<file path="src/rtl/queue_pop_stage.sv">
// queue_pop_stage: consumer-side front end for the circular FIFO `queue`.
// Pops the queue whenever it is non-empty and the 2-entry output stage has
// room. The popped entries are handed downstream over valid/ready.
// Optional macro QPOP_STATS_EN adds saturating pop and stall counters.
//
// Handshake: an entry moves downstream on any posedge where valid_OUT and
// ready_IN are both high. Once valid_OUT rises, it stays high with data_OUT
// stable until that transfer happens. The exceptions are flush_IN and reset.
// ready_IN is ignored while valid_OUT is low.
module queue_pop_stage #(
   parameter int DATA_WIDTH  = 32,
   parameter int COUNT_WIDTH = 16
) (
   input  logic                  clk,
   input  logic                  reset,
   input  logic                  flush_IN,
   input  logic                  q_emptyFlag_IN,
   input  logic [DATA_WIDTH-1:0] q_data_IN,
   output logic                  q_popReq_OUT,
   output logic                  valid_OUT,
   output logic [DATA_WIDTH-1:0] data_OUT,
   input  logic                  ready_IN,
   output logic [1:0]            state_debug
`ifdef QPOP_STATS_EN
   ,
   output logic [COUNT_WIDTH-1:0] popCount_OUT,
   output logic [COUNT_WIDTH-1:0] stallCount_OUT
`endif
);

   // The encoding equals the number of entries held, which makes debug easy to read.
   localparam logic [1:0] S_EMPTY = 2'd0;
   localparam logic [1:0] S_ONE   = 2'd1;
   localparam logic [1:0] S_TWO   = 2'd2;

   logic [1:0]            state, state_nxt;
   logic [DATA_WIDTH-1:0] mainData, skidData;
   logic                  pop, xfer;
   logic                  main_load, main_from_skid, skid_load;

   assign data_OUT     = mainData;
   assign valid_OUT    = (state != S_EMPTY) && !flush_IN;
   // The pop request never looks at ready_IN. The skid register absorbs the one-cycle lag.
   assign q_popReq_OUT = !q_emptyFlag_IN && (state != S_TWO) && !flush_IN && reset;
   assign pop          = q_popReq_OUT;
   assign xfer         = valid_OUT && ready_IN;
   assign state_debug  = state;

   // Next-state and data-register load decisions.
   always_comb begin
      state_nxt      = state;
      main_load      = 1'b0;
      main_from_skid = 1'b0;
      skid_load      = 1'b0;
      case (state)
         S_EMPTY: begin
            if (pop) begin
               state_nxt = S_ONE;
               main_load = 1'b1;
            end
         end
         S_ONE: begin
            if (pop && xfer) begin
               main_load = 1'b1;
            end else if (pop) begin
               state_nxt = S_TWO;
               skid_load = 1'b1;
            end else if (xfer) begin
               state_nxt = S_EMPTY;
            end
         end
         S_TWO: begin
            if (xfer) begin
               state_nxt      = S_ONE;
               main_from_skid = 1'b1;
            end
         end
         default: state_nxt = S_EMPTY;
      endcase
   end

   // State and data registers. Reset clears everything. Flush only empties the state.
   always_ff @(posedge clk) begin
      if (!reset) begin
         state    <= S_EMPTY;
         mainData <= '0;
         skidData <= '0;
      end else if (flush_IN) begin
         state <= S_EMPTY;
      end else begin
         state <= state_nxt;
         if (main_load)      mainData <= q_data_IN;
         if (main_from_skid) mainData <= skidData;
         if (skid_load)      skidData <= q_data_IN;
      end
   end

`ifdef QPOP_STATS_EN
   logic [COUNT_WIDTH-1:0] pop_cnt, stall_cnt;
   assign popCount_OUT   = pop_cnt;
   assign stallCount_OUT = stall_cnt;

   // Saturating statistics counters. Flush does not affect them.
   always_ff @(posedge clk) begin
      if (!reset) begin
         pop_cnt   <= '0;
         stall_cnt <= '0;
      end else begin
         if (pop && (pop_cnt != '1))
            pop_cnt <= pop_cnt + 1'b1;
         if (valid_OUT && !ready_IN && (stall_cnt != '1))
            stall_cnt <= stall_cnt + 1'b1;
      end
   end
`else
   // Statistics counters are not built.
`endif

endmodule

</file>
<file path="config.mk">
export PLATFORM = asap7
export DESIGN_NAME = queue_pop_stage
export DESIGN_NICKNAME = d
export VERILOG_FILES = /design/src/rtl/queue_pop_stage.sv
export SDC_FILE = /design/constraint.sdc
export NUM_CORES = 1
export LEC_CHECK = 0
export BUFFER_PORTS_ARGS = -buffer_cell BUFx4_ASAP7_75t_R
export CAP_MARGIN = 30
export CORE_ASPECT_RATIO = 1.5
export CORE_MARGIN = 2
export CORE_UTILIZATION = 40
export CORNER = WC
export CTS_CLUSTER_DIAMETER = 8
export DETAILED_ROUTE_END_ITERATION = 6
export GPL_TIMING_DRIVEN = 0
export PLACE_DENSITY_LB_ADDON = 0.05
export SETUP_SLACK_MARGIN = 10.0
export SLEW_MARGIN = 10
export SYNTH_ARGS = -nofsm -noshare
export SYNTH_HDL_FRONTEND = slang
export SYNTH_SLANG_ARGS = --single-unit
</file>
<file path="constraint.sdc">
# times in ps, capacitances in fF
create_clock -name clk -period 1260 [get_ports clk]
set_input_delay 315 -clock clk [delete_from_list [all_inputs] [get_ports clk]]
set_output_delay 315 -clock clk [all_outputs]
set_load 1 [all_outputs]
</file>
==> impl_metrics.env <==
export IMPL_worstRegToRegCells=7
export IMPL_async_flop_share=0
export IMPL_grt_pass1_wl_um=1942
export IMPL_worst_pin_slew_ps=85.69
export IMPL_io_pins=73
export IMPL_syn_to_final_growth_pct=22.76
export IMPL_cts_tree="built"
export IMPL_dr_first_iter_drc_count=156
export IMPL_synth_seq_cells=66
export IMPL_die_area_um2=242.8
export IMPL_vdd_drop_max_uv=542.4
export IMPL_cts_root_buf="BUFx4"
export IMPL_grt_max_degree=11
export IMPL_vias_per_cell=6.229
export IMPL_drtPass1Iterations=4
export IMPL_wl_m4_um=97
export IMPL_synthesis_instances=453
export IMPL_cts_made_buffers=9
export IMPL_row_count=51
export IMPL_hold_buffers=0
export IMPL_drive_above_1_share=0.4944
export IMPL_finalHoldViolations=0
export IMPL_fin_crit_ps=875.7
export IMPL_num_fill_cells=710
export IMPL_leakage_nw=1037
export IMPL_nets=572
export IMPL_required_ps=945
export IMPL_rrSetupSlack_ps=822
export IMPL_syn_nets=490
export IMPL_path_class="primary input to output pin"
export IMPL_cts_path_max_buffers=2
export IMPL_dp_hpwl_um=945.6
export IMPL_die_x_um=13.41
export IMPL_cts_max_level=3
export IMPL_portBuffers=71
export IMPL_final_setup_viol_count=0
export IMPL_r2r_end="data_OUT[29]"
export IMPL_cts_num_sinks=66
export IMPL_place_congestion=0.5593
export IMPL_rsz0062_at_grt="false"
export IMPL_clock_latency_ps=92
export IMPL_endpoint="q_popReq_OUT"
export IMPL_ys_flop_type="DFFHQNx1"
export IMPL_syn_area_um2=53.10
export IMPL_synth_area_leaders="DFFHQNx1, OA211x2, BUFx2"
export IMPL_wl_m2_um=490
export IMPL_end_kind="output pin"
export IMPL_powerDensity_nw_per_um2=1648
export IMPL_synth_top_area_share=0.3624
export IMPL_worstSetupStartpoint="flush_IN"
export IMPL_ys_seq_area_frac=0.3624
export IMPL_synth_warnings=1
export IMPL_period_share=0.6950
export IMPL_avgSynthCellArea_um2=0.1172
export IMPL_finalWirelength_um=1244
export IMPL_grt_busiest_layer="M2"
export IMPL_slew_headroom=0.7322
export IMPL_hold_slack_ps=149.1
export IMPL_synth_top_cell_by_area="DFFHQNx1"
export IMPL_die_y_um=18.11
export IMPL_clock_skew_final_ps=6.637
export IMPL_m4_usage=0.02631
export IMPL_power_mw=0.1074
export IMPL_wl_per_cell_um=1.938
export IMPL_grt_use_m2=0.1280
export IMPL_min_path_type="flop to flop"
export IMPL_fmax_mhz=1142
export IMPL_ctsResizeCount=0
export IMPL_wl_m3_um=602
export IMPL_grt_overflow=0
export IMPL_coreArea_um2=128.6
export IMPL_grt_usage=0.06234
export IMPL_yosysUniqueCellTypes=20
export IMPL_diodes=0
export IMPL_ant_nets=0
export IMPL_start_util=0.4128
export IMPL_arrival_ps=561
export IMPL_num_vias=3999
export IMPL_reg2reg_from="state_debug[1]"
export IMPL_gr_usage_m3=0.1264
export IMPL_cp_max_fo=10
export IMPL_tns_ps=0
export IMPL_synth_most_common_cell="INVx1"
export IMPL_outcome="completed"
export IMPL_yosys_top_cells_count="INVx1, DFFHQNx1, OA211x2"
export IMPL_grt_pass1_vias=3821
export IMPL_startpoint_type="primary input"
export IMPL_maxCapViolations=0
export IMPL_drv_slew=0
export IMPL_clk_pin_slew_ps=30
export IMPL_cts_setup_buffers=0
export IMPL_drc=0
==> how the worst min path moves through the flow <==
stage                             from      endpoint  slack, ps  cells after the start
after floorplan           skidData[23]  skidData[23]        146                      3
after global placement    skidData[16]  skidData[16]        148                      3
after detailed placement  skidData[17]  skidData[17]        148                      3
after CTS                 skidData[17]  skidData[17]        149                      3
after global routing      skidData[16]  skidData[16]        151                      3
final                     skidData[14]  skidData[14]        149                      3
==> metrics by stage <==
step             util  setup slack, ps  cells  cell area, µm²
6_report       0.5067            384.3    642           65.19
2_1_floorplan       -            486.4    453           53.10
5_1_grt        0.5067            375.1    642           65.19
3_5_place_dp   0.4922            386.6    626           63.32
3_3_place_gp   0.4922            384.8    626           63.32
4_1_cts        0.5067            384.9    642           65.19
==> cell type report <==
| class | count | area (µm²) | share of cell area |
|---|---|---|---|
| clock buffer | 16 | 1.866 | 0.02863 |
| timing repair buffer | 71 | 7.246 | 0.1112 |
| inverter | 70 | 3.076 | 0.04719 |
| buffer | 107 | 9.229 | 0.1416 |
| sequential | 66 | 19.25 | 0.2952 |
| tap | 102 | 2.974 | 0.04563 |
| multi-input combinational | 210 | 21.55 | 0.3306 |
==> flip-flops by register name (all words and copies together) (netlist names) <==
name         count
data_OUT        32
skidData        32
state_debug      2
==> cell usage in the layout (no fill, tap or decap) <==
cell | synthesis | routed
BUFx6f | 5 | 5
NOR2x1 | 2 | 2
BUFx10 | 0 | 3
INVx1 | 69 | 69
AND5x2 | 1 | 1
AND2x2 | 1 | 1
BUFx12f | 3 | 3
AO21x1 | 32 | 32
BUFx2 | 65 | 68
OA21x2 | 2 | 2
NAND2x1 | 34 | 34
OR2x2 | 2 | 2
BUFx4f | 0 | 1
BUFx4 | 0 | 80
OR3x1 | 33 | 33
AND4x1 | 3 | 3
DFFHQNx1 | 66 | 66
INVx2 | 1 | 1
BUFx3 | 34 | 34
OA211x2 | 66 | 66
OR5x1 | 1 | 1
OR4x1 | 1 | 1
AND5x1 | 32 | 32
==> worst max-delay path: stages <==
cell	delay, ps
BUFx4	37
INVx1	20
BUFx3	42
BUFx2	54
AND4x1	54
BUFx4	37
==> routing by layer <==
metal | vias to the layer above | share of wire
M1 | 1658 | -
M2 | 2098 | 0.39
M3 | 193 | 0.48
M4 | 50 | 0.078
M5 | 0 | 0.043
M6 | 0 | 0
M7 | - | 0
==> power breakdown <==
part	internal [mW]	switching, mW	leakage [nW]
clock	0.0207	0.0172	32.3
combinational	0.0103	0.00684	834
sequential	0.0508	0.000497	171
==> logic make-up after synthesis <==
logic type / count (synthesis) / synth area share
AOI/OAI and AO/OA: 100 / 0.2015
buffers and inverters: 177 / 0.2317
DFF: 66 / 0.3624
and+or+nand+nor: 110 / 0.2043
Power figures use the tool's default switching activity.
